This run uses the IHP SG13G2 PDK with a modified .lib file. The gates' delay, capacitance and power values were changed, so the results differ from those of the original IHP SG13G2. The other PDK files (.lef, .gds, wire RC) are unchanged.

===== config.mk =====
export PLATFORM = ihp-sg13g2
export DESIGN_NAME = ucsbece154a_uart_tx_mmio
export DESIGN_NICKNAME = d
export VERILOG_FILES = /design/src/rtl/ucsbece154a_uart_pkg.sv /design/src/rtl/ucsbece154a_sync_fifo.sv /design/src/rtl/ucsbece154a_uart_tx_mmio.sv
export SDC_FILE = /design/constraint.sdc
export NUM_CORES = 1
export LEC_CHECK = 0
export BUFFER_PORTS_ARGS = -buffer_cell sg13g2_buf_2
export CORE_ASPECT_RATIO = 0.6
export CORE_UTILIZATION = 53
export CTS_CLUSTER_DIAMETER = 50
export CTS_CLUSTER_SIZE = 7
export DETAILED_ROUTE_END_ITERATION = 8
export HOLD_SLACK_MARGIN = 0.06
export LIB_FILES = /design/modified/sg13g2_stdcell_typ_1p20V_25C.lib
export PLACE_DENSITY = 0.9
export SLEW_MARGIN = 0
export SYNTH_ARGS = -nofsm -noshare
export SYNTH_HDL_FRONTEND = slang
export SYNTH_SLANG_ARGS = --single-unit

===== constraint.sdc =====
create_clock -name clk -period 2.33 [get_ports clk]
set_clock_uncertainty 0.15 [all_clocks]
set_input_delay 0.233 -clock clk [delete_from_list [all_inputs] [get_ports clk]]
set_output_delay 0.233 -clock clk [all_outputs]
set_load 0.02 [all_outputs]

===== src/rtl/ucsbece154a_uart_pkg.sv =====
// rtl/ucsbece154a_uart_pkg.sv - shared constants for the MMIO UART transmitter
//
// Purpose: FSM state encoding, register offsets inside the 8-byte window and
// the STATUS register bit positions, shared by the transmitter top level.
package ucsbece154a_uart_pkg;

  // Transmit FSM states; encoding is fixed so STATUS/debug views stay stable.
  typedef enum logic [1:0] {
    IDLE  = 2'd0,
    START = 2'd1,
    DATA  = 2'd2,
    STOP  = 2'd3
  } uart_state_e;

  // Byte offsets of the two registers; only bit 2 distinguishes them.
  localparam logic [2:0] TXDATA_OFF = 3'd0;
  localparam logic [2:0] STATUS_OFF = 3'd4;

  // STATUS register fields.
  localparam int STAT_FULL    = 0;
  localparam int STAT_EMPTY   = 1;
  localparam int STAT_BUSY    = 2;
  localparam int STAT_OVF     = 3;
  localparam int STAT_CNT_LSB = 4;
  localparam int STAT_CNT_MSB = 7;

  // Frame length in bit periods: start + 8 data + stop.
  localparam int FRAME_BITS = 10;

endpackage


===== src/rtl/ucsbece154a_sync_fifo.sv =====
// rtl/ucsbece154a_sync_fifo.sv - single-clock FIFO with occupancy count
//
// Purpose: small byte buffer between the store port and the serialiser.
// Ports:
//   clk, reset        - clock, asynchronous active-high reset
//   push, wdata       - write request and data; ignored when full
//   pop               - read request; ignored when empty
//   rdata             - current head entry (valid when !empty)
//   full, empty       - occupancy flags reflecting state after the last edge
//   count             - number of stored entries, 0..DEPTH
module ucsbece154a_sync_fifo #(
  parameter int WIDTH = 8,
  parameter int DEPTH = 4
) (
  input  logic                       clk,
  input  logic                       reset,
  input  logic                       push,
  input  logic [WIDTH-1:0]           wdata,
  input  logic                       pop,
  output logic [WIDTH-1:0]           rdata,
  output logic                       full,
  output logic                       empty,
  output logic [$clog2(DEPTH):0]     count
);

  localparam int AW = $clog2(DEPTH);
  localparam int CW = AW + 1;

  logic [WIDTH-1:0] mem [DEPTH];
  logic [AW-1:0]    wr_ptr;
  logic [AW-1:0]    rd_ptr;
  logic [CW-1:0]    cnt;
  logic             push_ok;
  logic             pop_ok;

  // Acceptance is judged on the pre-edge flags only, so a push into a full
  // FIFO is refused even when a pop frees a slot on the same edge.
  assign push_ok = push & ~full;
  assign pop_ok  = pop & ~empty;

  assign full  = (cnt == CW'(DEPTH));
  assign empty = (cnt == '0);
  assign count = cnt;
  assign rdata = mem[rd_ptr];

  // Storage array carries no reset; occupancy is tracked by the pointers.
  always_ff @(posedge clk) begin
    if (push_ok) begin
      mem[wr_ptr] <= wdata;
    end
  end

  // Pointers are AW bits wide, so they wrap modulo DEPTH (a power of two).
  always_ff @(posedge clk or posedge reset) begin
    if (reset) begin
      wr_ptr <= '0;
      rd_ptr <= '0;
      cnt    <= '0;
    end else begin
      if (push_ok) begin
        wr_ptr <= wr_ptr + 1'b1;
      end
      if (pop_ok) begin
        rd_ptr <= rd_ptr + 1'b1;
      end
      case ({push_ok, pop_ok})
        2'b10:   cnt <= cnt + 1'b1;
        2'b01:   cnt <= cnt - 1'b1;
        default: cnt <= cnt;
      endcase
    end
  end

endmodule


===== src/rtl/ucsbece154a_uart_tx_mmio.sv =====
// rtl/ucsbece154a_uart_tx_mmio.sv - memory-mapped 8N1 UART transmitter
//
// Purpose: sits on the core's data-memory bus next to dmem. Stores to
// TXDATA queue a byte; the FSM shifts queued bytes out LSB first as 8N1
// frames. STATUS exposes FIFO/FSM state and a sticky overflow flag.
// Ports:
//   clk, reset  - clock, asynchronous active-high reset
//   a_i         - data-bus address (same value driven to dmem)
//   we_i, wd_i  - store enable and store data
//   sel_o       - address falls inside the 8-byte window (combinational)
//   rd_o        - read data for the window (combinational)
//   tx_o        - registered serial output, idles high
//   busy_o      - frame in progress or bytes still queued
module ucsbece154a_uart_tx_mmio
  import ucsbece154a_uart_pkg::*;
#(
  parameter int          CLKS_PER_BIT = 16,
  parameter int          FIFO_DEPTH   = 4,
  parameter logic [31:0] BASE_ADDR    = 32'hFFFF_0000
) (
  input  logic        clk,
  input  logic        reset,
  input  logic [31:0] a_i,
  input  logic        we_i,
  input  logic [31:0] wd_i,
  output logic        sel_o,
  output logic [31:0] rd_o,
  output logic        tx_o,
  output logic        busy_o
);

  localparam int                BW       = $clog2(CLKS_PER_BIT);
  localparam int                CW       = $clog2(FIFO_DEPTH) + 1;
  localparam logic [BW-1:0]     BAUD_MAX = BW'(CLKS_PER_BIT - 1);

  // ---------------------------------------------------------------------
  // Address decode and register access
  // ---------------------------------------------------------------------
  logic        is_status;
  logic        push_req;
  logic        ovf_clr;
  logic        overflow;
  logic [31:0] status;
  logic        unused_bits;

  assign sel_o     = (a_i[31:3] == BASE_ADDR[31:3]);
  assign is_status = (a_i[2] == STATUS_OFF[2]);
  assign push_req  = we_i & sel_o & ~is_status;
  assign ovf_clr   = we_i & sel_o & is_status & wd_i[STAT_OVF];

  // Byte lanes and the low address bits play no part in this window.
  assign unused_bits = ^{a_i[1:0], wd_i[31:8], TXDATA_OFF};

  // ---------------------------------------------------------------------
  // Byte FIFO
  // ---------------------------------------------------------------------
  logic          fifo_pop;
  logic [7:0]    fifo_head;
  logic          fifo_full;
  logic          fifo_empty;
  logic [CW-1:0] fifo_count;

  ucsbece154a_sync_fifo #(
    .WIDTH (8),
    .DEPTH (FIFO_DEPTH)
  ) u_fifo (
    .clk   (clk),
    .reset (reset),
    .push  (push_req),
    .wdata (wd_i[7:0]),
    .pop   (fifo_pop),
    .rdata (fifo_head),
    .full  (fifo_full),
    .empty (fifo_empty),
    .count (fifo_count)
  );

  // ---------------------------------------------------------------------
  // Sticky overflow: a refused push sets it; a set on the same edge as a
  // clear wins.
  // ---------------------------------------------------------------------
  always_ff @(posedge clk or posedge reset) begin
    if (reset) begin
      overflow <= 1'b0;
    end else if (push_req & fifo_full) begin
      overflow <= 1'b1;
    end else if (ovf_clr) begin
      overflow <= 1'b0;
    end
  end

  // ---------------------------------------------------------------------
  // Serialiser FSM
  // ---------------------------------------------------------------------
  uart_state_e   state;
  logic [BW-1:0] baud;
  logic [2:0]    bit_idx;
  logic [7:0]    shift;
  logic          tx_q;
  logic          baud_done;

  assign baud_done = (baud == '0);

  // The head is taken either from IDLE or at the very last STOP cycle, the
  // latter giving back-to-back frames with no idle gap.
  always_comb begin
    fifo_pop = 1'b0;
    if (!fifo_empty) begin
      if (state == IDLE) begin
        fifo_pop = 1'b1;
      end else if (state == STOP && baud_done) begin
        fifo_pop = 1'b1;
      end
    end
  end

  // tx_q is updated together with every state change, so the line value is
  // always a flop output and already correct on the first cycle of a state.
  always_ff @(posedge clk or posedge reset) begin
    if (reset) begin
      state   <= IDLE;
      baud    <= '0;
      bit_idx <= '0;
      shift   <= '0;
      tx_q    <= 1'b1;
    end else begin
      case (state)
        IDLE: begin
          if (fifo_pop) begin
            state <= START;
            baud  <= BAUD_MAX;
            shift <= fifo_head;
            tx_q  <= 1'b0;
          end
        end
        START: begin
          if (baud_done) begin
            state   <= DATA;
            baud    <= BAUD_MAX;
            bit_idx <= '0;
            tx_q    <= shift[0];
          end else begin
            baud <= baud - 1'b1;
          end
        end
        DATA: begin
          if (baud_done) begin
            baud    <= BAUD_MAX;
            shift   <= {1'b0, shift[7:1]};
            bit_idx <= bit_idx + 3'd1;
            if (bit_idx == 3'd7) begin
              state <= STOP;
              tx_q  <= 1'b1;
            end else begin
              // Next bit is the one about to land in shift[0].
              tx_q <= shift[1];
            end
          end else begin
            baud <= baud - 1'b1;
          end
        end
        STOP: begin
          if (baud_done) begin
            if (fifo_pop) begin
              state <= START;
              baud  <= BAUD_MAX;
              shift <= fifo_head;
              tx_q  <= 1'b0;
            end else begin
              state <= IDLE;
            end
          end else begin
            baud <= baud - 1'b1;
          end
        end
        default: begin
          state <= IDLE;
          tx_q  <= 1'b1;
        end
      endcase
    end
  end

  assign tx_o   = tx_q;
  assign busy_o = (state != IDLE) | ~fifo_empty;

  // ---------------------------------------------------------------------
  // STATUS assembly and read mux; TXDATA reads as zero.
  // ---------------------------------------------------------------------
  always_comb begin
    status                             = '0;
    status[STAT_FULL]                  = fifo_full;
    status[STAT_EMPTY]                 = fifo_empty;
    status[STAT_BUSY]                  = (state != IDLE);
    status[STAT_OVF]                   = overflow;
    status[STAT_CNT_MSB:STAT_CNT_LSB]  = 4'(fifo_count);
  end

  assign rd_o = (sel_o & is_status) ? status : 32'h0000_0000;

endmodule

===== ihp-sg13g2_excerpts/config.mk =====
# Excerpt of ihp-sg13g2/config.mk
# A value set with ?= is a default, which the design's own settings replace.
export DONT_USE_CELLS += \
sg13g2_lgcp_1 \
sg13g2_sighold \
sg13g2_slgcp_1 \
sg13g2_dfrbp_2
export IO_PLACER_V ?= Metal2
export IO_PLACER_H ?= Metal3
export MIN_ROUTING_LAYER    ?= Metal2
export MAX_ROUTING_LAYER    ?= Metal5

===== ihp-sg13g2_excerpts/tech.lef =====
# Excerpt of ihp-sg13g2/lef/sg13g2_tech.lef
LAYER Metal2
  TYPE ROUTING ;
  DIRECTION VERTICAL ;
  PITCH 0.48 ;
  WIDTH 0.20 ;
END Metal2
LAYER Metal3
  TYPE ROUTING ;
  DIRECTION HORIZONTAL ;
  PITCH 0.42 ;
  WIDTH 0.20 ;
END Metal3
LAYER Metal4
  TYPE ROUTING ;
  DIRECTION VERTICAL ;
  PITCH 0.48 ;
  WIDTH 0.20 ;
END Metal4
LAYER Metal5
  TYPE ROUTING ;
  DIRECTION HORIZONTAL ;
  PITCH 0.42 ;
  WIDTH 0.20 ;
END Metal5
# Excerpt of ihp-sg13g2/lef/sg13g2_stdcell.lef
SITE CoreSite
  CLASS CORE ;
  SIZE 0.48 BY 3.78 ;
END CoreSite

===== ihp-sg13g2_excerpts/setRC.tcl =====
# Excerpt of ihp-sg13g2/setRC.tcl
# Resistance in kohm and capacitance in pF, per um of wire. Final timing uses extracted values instead.
set_layer_rc -layer Metal2 -resistance 2.53519E-03 -capacitance 1.69121E-04
set_layer_rc -layer Metal3 -resistance 1.54329E-03 -capacitance 1.82832E-04
set_layer_rc -layer Metal4 -resistance 6.31424E-04 -capacitance 1.66454E-04
set_layer_rc -layer Metal5 -resistance 6.84051E-04 -capacitance 8.57431E-05
set_wire_rc -signal -resistance 2.07259E-03 -capacitance 1.73072E-04
set_wire_rc -clock -resistance 2.48603E-03 -capacitance 1.44812E-04

===== ihp-sg13g2_excerpts/modified/cells.lib =====
/* modified .lib: these are not the original PDK's values */
/* Excerpt of the modified library that the flow read. Cells: for some kinds of gate, the type with
   the most instances after synthesis. It also covers part of the worst setup path after layout.
   Some of that path's arcs have their delay table, with only the index points near the path's slews
   and loads. The other tables are samples, cut to their first index points. Other cells, attributes
   and tables are omitted. */
/* /design/modified/sg13g2_stdcell_typ_1p20V_25C.lib (modified) */
library (sg13g2_stdcell_typ_1p20V_25C) {
  delay_model : table_lookup;
  capacitive_load_unit (1,pf);
  leakage_power_unit : "1pW";
  time_unit : "1ns";
  voltage_unit : "1V";
  nom_voltage : 1.2;
  power_lut_template (POWER_7x7ds1) {
    variable_1 : input_transition_time;
    variable_2 : total_output_net_capacitance;
  }
  lu_table_template (TIMING_DELAY_7x7ds1) {
    variable_1 : input_net_transition;
    variable_2 : total_output_net_capacitance;
  }
  power_lut_template (passive_POWER_7x1ds1) {
    variable_1 : input_transition_time;
  }
  cell (sg13g2_a21oi_1) {
    area : 9.072;
    cell_leakage_power : 263.297;
    pin (Y) {
      direction : "output";
      function : "!((A1*A2)+B1)";
      max_capacitance : 0.3;
      timing () {
        related_pin : "A1";
        timing_sense : negative_unate;
        timing_type : combinational;
        cell_rise (TIMING_DELAY_7x7ds1) {
          index_1 ("0.0186, 0.0966, 0.174");
          index_2 ("0.001, 0.0234, 0.039");
          values ( \
            "0.055354, 0.21087, 0.317108", \
            "0.0857244, 0.249171, 0.35591", \
            "0.102349, 0.281373, 0.389471" \
          );
        }
      }
    }
    pin (A1) {
      direction : "input";
      capacitance : 0.0020796;
      rise_capacitance : 0.00206028;
      fall_capacitance : 0.00209892;
    }
    pin (A2) {
      direction : "input";
      capacitance : 0.00210415;
      rise_capacitance : 0.00213612;
      fall_capacitance : 0.00207218;
    }
    pin (B1) {
      direction : "input";
      capacitance : 0.00198602;
      rise_capacitance : 0.00203467;
      fall_capacitance : 0.00193738;
    }
  }
  cell (sg13g2_and2_1) {
    area : 9.072;
    cell_leakage_power : 254.579;
    pin (X) {
      direction : "output";
      function : "(A*B)";
      max_capacitance : 0.3;
    }
    pin (A) {
      direction : "input";
      capacitance : 0.00190692;
      rise_capacitance : 0.00190828;
      fall_capacitance : 0.00190556;
    }
    pin (B) {
      direction : "input";
      capacitance : 0.00190209;
      rise_capacitance : 0.00194212;
      fall_capacitance : 0.00186206;
    }
  }
  cell (sg13g2_and2_2) {
    area : 10.8864;
    pin (X) {
      direction : "output";
      function : "(A*B)";
      max_capacitance : 0.6;
      timing () {
        related_pin : "B";
        timing_sense : positive_unate;
        timing_type : combinational;
        cell_rise (TIMING_DELAY_7x7ds1) {
          index_1 ("0.0966, 0.174");
          index_2 ("0.001, 0.0468");
          values ( \
            "0.193177, 0.31963", \
            "0.232819, 0.362097" \
          );
        }
      }
    }
    pin (A) {
      direction : "input";
      capacitance : 0.00190398;
      rise_capacitance : 0.00190698;
      fall_capacitance : 0.00190097;
    }
    pin (B) {
      direction : "input";
      capacitance : 0.00191492;
      rise_capacitance : 0.00195856;
      fall_capacitance : 0.00187127;
    }
  }
  cell (sg13g2_buf_1) {
    area : 7.2576;
    cell_leakage_power : 159.96;
    pin (X) {
      direction : "output";
      function : "A";
      max_capacitance : 0.3;
      internal_power () {
        related_pin : "A";
        rise_power (POWER_7x7ds1) {
          index_1 ("0.0186, 0.0966, 0.174");
          index_2 ("0.001, 0.0234, 0.039");
          values ( \
            "0.00565728, 0.00606318, 0.00605275", \
            "0.00538862, 0.00572132, 0.00579735", \
            "0.00542623, 0.00567029, 0.00567883" \
          );
        }
      }
    }
    pin (A) {
      direction : "input";
      capacitance : 0.00187861;
      rise_capacitance : 0.00190297;
      fall_capacitance : 0.00185426;
    }
  }
  cell (sg13g2_buf_8) {
    area : 23.5872;
    pin (X) {
      direction : "output";
      function : "A";
      max_capacitance : 2.4;
      timing () {
        related_pin : "A";
        timing_sense : positive_unate;
        timing_type : combinational;
        cell_rise (TIMING_DELAY_7x7ds1) {
          index_1 ("0.0186, 0.0966, 0.174");
          index_2 ("0.001, 0.1872");
          values ( \
            "0.0748663, 0.172473", \
            "0.125529, 0.224711", \
            "0.15849, 0.260303" \
          );
        }
      }
    }
    pin (A) {
      direction : "input";
      capacitance : 0.0071096;
      rise_capacitance : 0.00722835;
      fall_capacitance : 0.00699086;
    }
  }
  cell (sg13g2_dfrbpq_1) {
    area : 48.9888;
    cell_leakage_power : 832.141;
    pin (Q) {
      direction : "output";
      function : "IQ";
      max_capacitance : 0.3;
      timing () {
        related_pin : "CLK";
        timing_sense : non_unate;
        timing_type : rising_edge;
        cell_rise (TIMING_DELAY_7x7ds1) {
          index_1 ("0.0186, 0.0966, 0.174");
          index_2 ("0.001, 0.0234");
          values ( \
            "0.198516, 0.281376", \
            "0.246231, 0.329822", \
            "0.278831, 0.362268" \
          );
        }
      }
    }
    pin (CLK) {
      direction : "input";
      capacitance : 0.00202187;
      rise_capacitance : 0.00216763;
      fall_capacitance : 0.00185181;
      internal_power () {
        rise_power (passive_POWER_7x1ds1) {
          index_1 ("0.0186, 0.0966, 0.174");
          values ( \
            "0.0133666, 0.0128992, 0.0129311" \
          );
        }
      }
    }
    pin (D) {
      direction : "input";
      capacitance : 0.00103632;
      rise_capacitance : 0.00102896;
      fall_capacitance : 0.0010437;
    }
    pin (RESET_B) {
      direction : "input";
      capacitance : 0.00371326;
      rise_capacitance : 0.00372051;
      fall_capacitance : 0.00370722;
    }
    ff (IQ,IQN) {
      clear : "RESET_B'";
      clocked_on : "CLK";
      next_state : "D";
    }
  }
  cell (sg13g2_inv_1) {
    area : 5.4432;
    cell_leakage_power : 142.387;
    pin (Y) {
      direction : "output";
      function : "!(A)";
      max_capacitance : 0.3;
      timing () {
        related_pin : "A";
        timing_sense : negative_unate;
        timing_type : combinational;
        cell_rise (TIMING_DELAY_7x7ds1) {
          index_1 ("0.0186, 0.0966");
          index_2 ("0.001, 0.0234");
          values ( \
            "0.0228268, 0.0942356", \
            "0.0442151, 0.141391" \
          );
        }
      }
    }
    pin (A) {
      direction : "input";
      capacitance : 0.00252336;
      rise_capacitance : 0.0025689;
      fall_capacitance : 0.00247782;
    }
  }
  cell (sg13g2_mux2_1) {
    area : 18.144;
    cell_leakage_power : 522.239;
    pin (X) {
      direction : "output";
      function : "(!S*A0)+(S*A1)";
      max_capacitance : 0.3;
      timing () {
        related_pin : "A0";
        timing_sense : positive_unate;
        timing_type : combinational;
        cell_rise (TIMING_DELAY_7x7ds1) {
          index_1 ("0.0186, 0.0966, 0.174");
          index_2 ("0.001, 0.0234");
          values ( \
            "0.126753, 0.240055", \
            "0.18373, 0.297566", \
            "0.222503, 0.337772" \
          );
        }
      }
      internal_power () {
        related_pin : "S";
        rise_power (POWER_7x7ds1) {
          index_1 ("0.0186, 0.0966, 0.174");
          index_2 ("0.001, 0.0234, 0.039");
          values ( \
            "0.011346, 0.0118217, 0.0118561", \
            "0.0112318, 0.0116834, 0.0117564", \
            "0.0111928, 0.0115559, 0.0116329" \
          );
        }
      }
    }
    pin (A0) {
      direction : "input";
      capacitance : 0.00261372;
      rise_capacitance : 0.00265363;
      fall_capacitance : 0.0025738;
    }
    pin (A1) {
      direction : "input";
      capacitance : 0.00271153;
      rise_capacitance : 0.00275129;
      fall_capacitance : 0.00267178;
    }
    pin (S) {
      direction : "input";
      capacitance : 0.00474729;
      rise_capacitance : 0.00479079;
      fall_capacitance : 0.00470379;
    }
  }
  cell (sg13g2_nand2_1) {
    area : 7.2576;
    cell_leakage_power : 150.304;
    pin (Y) {
      direction : "output";
      function : "!(A*B)";
      max_capacitance : 0.3;
    }
    pin (A) {
      direction : "input";
      capacitance : 0.0023376;
      rise_capacitance : 0.00237139;
      fall_capacitance : 0.00230382;
    }
    pin (B) {
      direction : "input";
      capacitance : 0.00241228;
      rise_capacitance : 0.00250778;
      fall_capacitance : 0.00231676;
    }
  }
  cell (sg13g2_nand4_1) {
    area : 10.8864;
    pin (Y) {
      direction : "output";
      function : "!(A*B*C*D)";
      max_capacitance : 0.3;
      timing () {
        related_pin : "D";
        timing_sense : negative_unate;
        timing_type : combinational;
        cell_fall (TIMING_DELAY_7x7ds1) {
          index_1 ("0.0186, 0.0966");
          index_2 ("0.001, 0.0234");
          values ( \
            "0.102036, 0.320895", \
            "0.133817, 0.356682" \
          );
        }
      }
    }
    pin (A) {
      direction : "input";
      capacitance : 0.00232553;
      rise_capacitance : 0.002351;
      fall_capacitance : 0.00230006;
    }
    pin (B) {
      direction : "input";
      capacitance : 0.00243838;
      rise_capacitance : 0.00251665;
      fall_capacitance : 0.00236009;
    }
    pin (C) {
      direction : "input";
      capacitance : 0.00245355;
      rise_capacitance : 0.00254212;
      fall_capacitance : 0.00236497;
    }
    pin (D) {
      direction : "input";
      capacitance : 0.00242947;
      rise_capacitance : 0.00252823;
      fall_capacitance : 0.00233071;
    }
  }
  cell (sg13g2_nor2_1) {
    area : 7.2576;
    cell_leakage_power : 149.262;
    pin (Y) {
      direction : "output";
      function : "!(A+B)";
      max_capacitance : 0.3;
    }
    pin (A) {
      direction : "input";
      capacitance : 0.00206766;
      rise_capacitance : 0.00204828;
      fall_capacitance : 0.00208704;
    }
    pin (B) {
      direction : "input";
      capacitance : 0.00198496;
      rise_capacitance : 0.00203508;
      fall_capacitance : 0.00193483;
    }
  }
  cell (sg13g2_nor4_2) {
    area : 21.7728;
    pin (Y) {
      direction : "output";
      function : "!(A+B+C+D)";
      max_capacitance : 0.6;
      timing () {
        related_pin : "B";
        timing_sense : negative_unate;
        timing_type : combinational;
        cell_rise (TIMING_DELAY_7x7ds1) {
          index_1 ("0.0186, 0.0966, 0.174");
          index_2 ("0.001, 0.0468");
          values ( \
            "0.204292, 0.731921", \
            "0.253002, 0.783183", \
            "0.284705, 0.823953" \
          );
        }
      }
    }
    pin (A) {
      direction : "input";
      capacitance : 0.00391604;
      rise_capacitance : 0.0038708;
      fall_capacitance : 0.00396127;
    }
    pin (B) {
      direction : "input";
      capacitance : 0.00388767;
      rise_capacitance : 0.00387587;
      fall_capacitance : 0.00389946;
    }
    pin (C) {
      direction : "input";
      capacitance : 0.003857;
      rise_capacitance : 0.0038761;
      fall_capacitance : 0.0038379;
    }
    pin (D) {
      direction : "input";
      capacitance : 0.0037631;
      rise_capacitance : 0.0038887;
      fall_capacitance : 0.0036375;
    }
  }
  cell (sg13g2_o21ai_1) {
    area : 9.072;
    cell_leakage_power : 153.234;
    pin (Y) {
      direction : "output";
      function : "!((A1+A2)*B1)";
      max_capacitance : 0.3;
      timing () {
        related_pin : "A1";
        timing_sense : negative_unate;
        timing_type : combinational;
        cell_rise (TIMING_DELAY_7x7ds1) {
          index_1 ("0.0186, 0.0966, 0.174");
          index_2 ("0.001, 0.0234, 0.039");
          values ( \
            "0.0728572, 0.243753, 0.360773", \
            "0.10393, 0.279075, 0.396402", \
            "0.124134, 0.309304, 0.427061" \
          );
        }
      }
    }
    pin (A1) {
      direction : "input";
      capacitance : 0.00219151;
      rise_capacitance : 0.00225172;
      fall_capacitance : 0.0021313;
    }
    pin (A2) {
      direction : "input";
      capacitance : 0.00217139;
      rise_capacitance : 0.0022929;
      fall_capacitance : 0.00204988;
    }
    pin (B1) {
      direction : "input";
      capacitance : 0.00208626;
      rise_capacitance : 0.00214475;
      fall_capacitance : 0.00202777;
    }
  }
  cell (sg13g2_or4_1) {
    area : 14.5152;
    cell_leakage_power : 220.914;
    pin (X) {
      direction : "output";
      function : "(A+B+C+D)";
      max_capacitance : 0.3;
      timing () {
        related_pin : "A";
        timing_sense : positive_unate;
        timing_type : combinational;
        cell_rise (TIMING_DELAY_7x7ds1) {
          index_1 ("0.0186, 0.0966, 0.174");
          index_2 ("0.001, 0.0234, 0.039");
          values ( \
            "0.0911925, 0.185208, 0.244858", \
            "0.149351, 0.243159, 0.302829", \
            "0.189539, 0.285015, 0.344467" \
          );
        }
      }
    }
    pin (A) {
      direction : "input";
      capacitance : 0.00183737;
      rise_capacitance : 0.00184672;
      fall_capacitance : 0.00182802;
    }
    pin (B) {
      direction : "input";
      capacitance : 0.00177298;
      rise_capacitance : 0.0017979;
      fall_capacitance : 0.00174806;
    }
    pin (C) {
      direction : "input";
      capacitance : 0.00174972;
      rise_capacitance : 0.00178591;
      fall_capacitance : 0.00171353;
    }
    pin (D) {
      direction : "input";
      capacitance : 0.00169143;
      rise_capacitance : 0.00176546;
      fall_capacitance : 0.00161739;
    }
  }
  cell (sg13g2_tiehi) {
    area : 7.2576;
    cell_leakage_power : 81.8732;
    pin (L_HI) {
      direction : "output";
      function : "1";
    }
  }
  cell (sg13g2_xnor2_1) {
    area : 14.5152;
    cell_leakage_power : 286.307;
    pin (Y) {
      direction : "output";
      function : "!(A^B)";
      max_capacitance : 0.3;
      timing () {
        related_pin : "A";
        timing_sense : non_unate;
        timing_type : combinational;
        cell_rise (TIMING_DELAY_7x7ds1) {
          index_1 ("0.0186, 0.0966");
          index_2 ("0.001, 0.0234");
          values ( \
            "0.0924734, 0.316906", \
            "0.139294, 0.371591" \
          );
        }
      }
    }
    pin (A) {
      direction : "input";
      capacitance : 0.00399147;
      rise_capacitance : 0.00401504;
      fall_capacitance : 0.00396791;
    }
    pin (B) {
      direction : "input";
      capacitance : 0.0036127;
      rise_capacitance : 0.00362782;
      fall_capacitance : 0.00359758;
    }
  }
}

# results with the modified .lib
* Use of the excerpt's cells after synthesis *
instances and area
  library cell                   number  total area (µm²)
  dfrbpq_1                       58      2841.4
  mux2_1                         49      889.1
  buf_1                          35      254.0
  o21ai_1                        17      154.2
  and2_1                         12      108.9
  nor2_1                         12      87.1
  a21oi_1                        11      99.8
  inv_1                          11      59.9
  nand2_1                        10      72.6
  xnor2_1                        6       87.1
  nand4_1                        6       65.3
  nor4_2                         4       87.1
  buf_8                          3       70.8
  or4_1                          2       29.0
  tiehi                          1       7.3
  types not in the excerpt (19)  48      765.6
  total                          285     5679.0

* Cell delays on the worst setup path of the routed design *
Extracted parasitics: loads include the wires, and delays are computed at the effective capacitance, not at the whole load.

start of the path
  kind = input to output
  arrival at the input port = 0.2330 ns

arcs
  library cell  arc   transitions  wire delay to the input (ns)  slew at the input (ns)  output load (pF)  arc delay (ns)
  buf_2         A->X  rise->rise   0.0001                        0.0001                  0.0049            0.0711
  nand4_1       D->Y  rise->fall   0.0001                        0.0283                  0.0093            0.1869
  nor4_2        B->Y  fall->rise   0.0001                        0.1644                  0.0076            0.3586
  buf_2         A->X  rise->rise   0.0001                        0.2664                  0.0086            0.2023
  and3_1        A->X  rise->rise   0.0001                        0.0527                  0.0111            0.2222
  and2_2        B->X  rise->rise   0.0002                        0.0998                  0.0219            0.2525
  and3_1        B->X  rise->rise   0.0004                        0.0985                  0.0094            0.2556
  buf_8         A->X  rise->rise   0.0002                        0.0910                  0.0239            0.1340

end of the path
  data arrival time = 1.9177 ns
  required time = 1.9470 ns
  slack = 0.0293 ns

# results with the modified .lib
==> run metrics <==
Worst Setup End Kind output port; min cycle time layout 2.30 ns; initial antenna violation count 0; crit path DAT 1.92 ns; Synth Register Bits 58; core area 10100 um2; H-tree depth 4; pin count of the biggest net entering global routing 17; count of buffers inserted at the top-level ports 50; power per cell area 356 nW/um2; Top Ports 102; Syn Std Cell Area about 5700 um2; leak pwr between 300 and 400 nW; Hold Worst Slack 0.0961 ns; gp weighted congestion 0.611; Compound-Gate Fraction of Synth Area 6.04%; violated checks max-fanout violations; number of max-cap violations 0; Wirelength per Cell 29.0 um; clk sinks 58; CP max stage delay 0.36 ns; max-fanout violation count 1; reg2reg start baud[0]; Worst slew margin 76.1%; Logic pwr share 3.4%; main combinational cell family by area after synthesis multiplexers; period utilization 98.7%; WS Path Type in2out; YS warnings 1; Final Hold Fails 0; Die H 115 um; fin util a little over two thirds; register area share after synthesis 50.0%; total CTS buffers 17; Starting Density 56.5%; share of power burned in registers between 60 and 70%; CTS max path bufs 2; fmax 435 MHz; internal power 2.21 mW; Die Area 19400 um2; row cnt 20; worst skew pair latency between 0.4 and 0.5 ns; crit path cell chain buf_2 > nand4_1 > nor4_2 > buf_2 > and3_1 > and2_2 > and3_1 > buf_8; largest cells by area after synthesis dfrbpq_1 (50%), mux2_1 (16%), mux4_1 (5.4%); DRC Markers 0; number of global-route vias before repair 2540; setup slack, reg-to-reg approximately 0.12 ns; CP Launch Point a_i[29]; RSZ-0062 raised after global routing true; Reg clk slew, reported paths roughly 0.04 ns; DRT antenna net count 0; vias per cell 6.17; grt ovf 0; Pre-Repair DR Iteration Count 4; CP required just under 2 ns; post-synthesis cell count 285; Worst Setup EP rd_o[0]; clock root buffer buf_4; post-synthesis xor/xnor area fraction roughly 1.8%; tapcell count 0; gr usage total 8.51%; net load switching power 303 uW; status finished, violations left; number of distinct library cells after synthesis 34; synthesized area per cell roughly 20 um2; switch share 12.0%; cell depth of the worst setup path 8; cell accounting for the most synthesized area dfrbpq_1; WP buf/inv 3; Detailed Route WL 11.9 mm; post-DP HPWL 8.37 mm; CP Launch Type primary input; CTS tree built; first-pass GRT wire length 17.8 mm; initial drt markers about 160; Max FO, Critical Path 7; most common cell in the netlist dfrbpq_1; Simple-Gate Fraction of Synth Area 13.5%; P&R area growth vs syn 24.6%; Slew @ Worst Pin between 0.5 and 0.6 ns; HP Class in2async; Top Family by Delay on Critical Path simple AND/OR/NAND/NOR gates; Most used DFF post-synth dfrbpq_1; R2R Path End shift[7]; most instantiated cells after synthesis dfrbpq_1 (58), mux2_1 (49), buf_1 (35); Clock Power Share 32.0%; nets 474; Tot Pwr 2.52 mW; slowest stage cell, crit path nor4_2; area share of the largest cell type after synthesis 50.0%; fraction of layout instances using a drive strength above 1 21.9%; Ant. Diodes 0; Horiz. Die Dim 169 um; VDD IR max 3.04 mV; vias 2535; Slew Viols, Final 0; path depth of the worst reg2reg path 4; final setup vio count 0; multiplexer share of the synthesized area between 20% and 30%
==> layout by cell type (no fill, tap or decap), drive strengths merged, types with 11 or more instances in the layout <==
master,count
o21ai,17
inv,11
and2,12
tiehi,32
tielo,25
mux2,49
buf,102
a21oi,11
nor2,12
dfrbpq,58
==> worst register-to-register path, delay by kind of cell, from the launching register on <==
kind	cells	stage delay (ns)
muxes	1	0.45
and+or+nand+nor	2	0.61
AOI/OAI and AO/OA	1	0.55
DFF	1	0.30
==> power by group through the flow <==
stage	sequential (mW)	combinational (mW)	clock, mW
final	1.63	0.0850	0.805
after global routing	1.63	0.0936	0.852
after CTS	1.63	0.0772	0.815
after detailed placement	1.65	0.0662	0
after global placement	1.65	0.0622	0
after floorplan	1.64	0.0425	0
==> what timing repair did <==
item                                   in CTS  in global routing
setup endpoints to repair                   2                 33
pin swaps                                   3                  8
setup buffers                               3                  3
hold buffers                               10                  0
resized for setup                           1                  7
endpoints found under the hold margin      33                  0
==> how the worst min path moves through the flow <==
stage,start,end,slack [ns],cells past startpoint
after floorplan,overflow,overflow,0.18,2
after global placement,overflow,overflow,0.20,2
after detailed placement,overflow,overflow,0.20,2
after CTS,reset,u_fifo.rd_ptr[0],0.07,2
after global routing,reset,shift[1],0.08,2
final,reset,u_fifo.rd_ptr[0],0.1,2
==> flip-flops by register name (all words and copies together), names as in the netlist <==
register,count
baud,4
bit_idx,3
overflow,1
shift,8
state,2
tx_o,1
u_fifo.count,3
u_fifo.mem,32
u_fifo.rd_ptr,2
u_fifo.wr_ptr,2
==> per-stage QoR <==
step | instance area [um2] | worst slack [ns] | TNS (ns) | cells
global route | 7070 | -0.0736 | -0.103 | 411
detailed placement | 6350 | -0.0926 | -1.01 | 372
floorplan | 6080 | 0.196 | 0 | 340
CTS | 6990 | -0.0114 | -0.0114 | 408
finish | 7070 | 0.0293 | 0 | 411
global placement | 6350 | 0.0592 | 0 | 372
==> per-layer routing <==
layer | vias up | track usage [%] | wire length (um)
Metal5 | - | 0 | 0
Metal4 | 0 | 0.299 | 839
Metal3 | 148 | 12.2 | 4860
Metal2 | 1157 | 23.2 | 6210
Metal1 | 1230 | - | -
==> logic make-up (layout without fill, tap and decap cells) <==
group           count (synthesis)  after routing
compound gates                 35             35
xor+xnor                        7              7
buf+inv                        52            123
flops                          58             58
mux                            57             57
other cells                     2             57
simple gates                   74             74
==> final cells by class <==
cell class / instances / area, um2
clock buffer: 23 / 446
fill: 401 / 2980
inverter: 11 / 59.9
multi-input combinational: 173 / 2410
sequential: 58 / 2840
tie: 57 / 414
timing repair buffer: 89 / 905
Note: power is estimated with default switching activity, not from simulation.
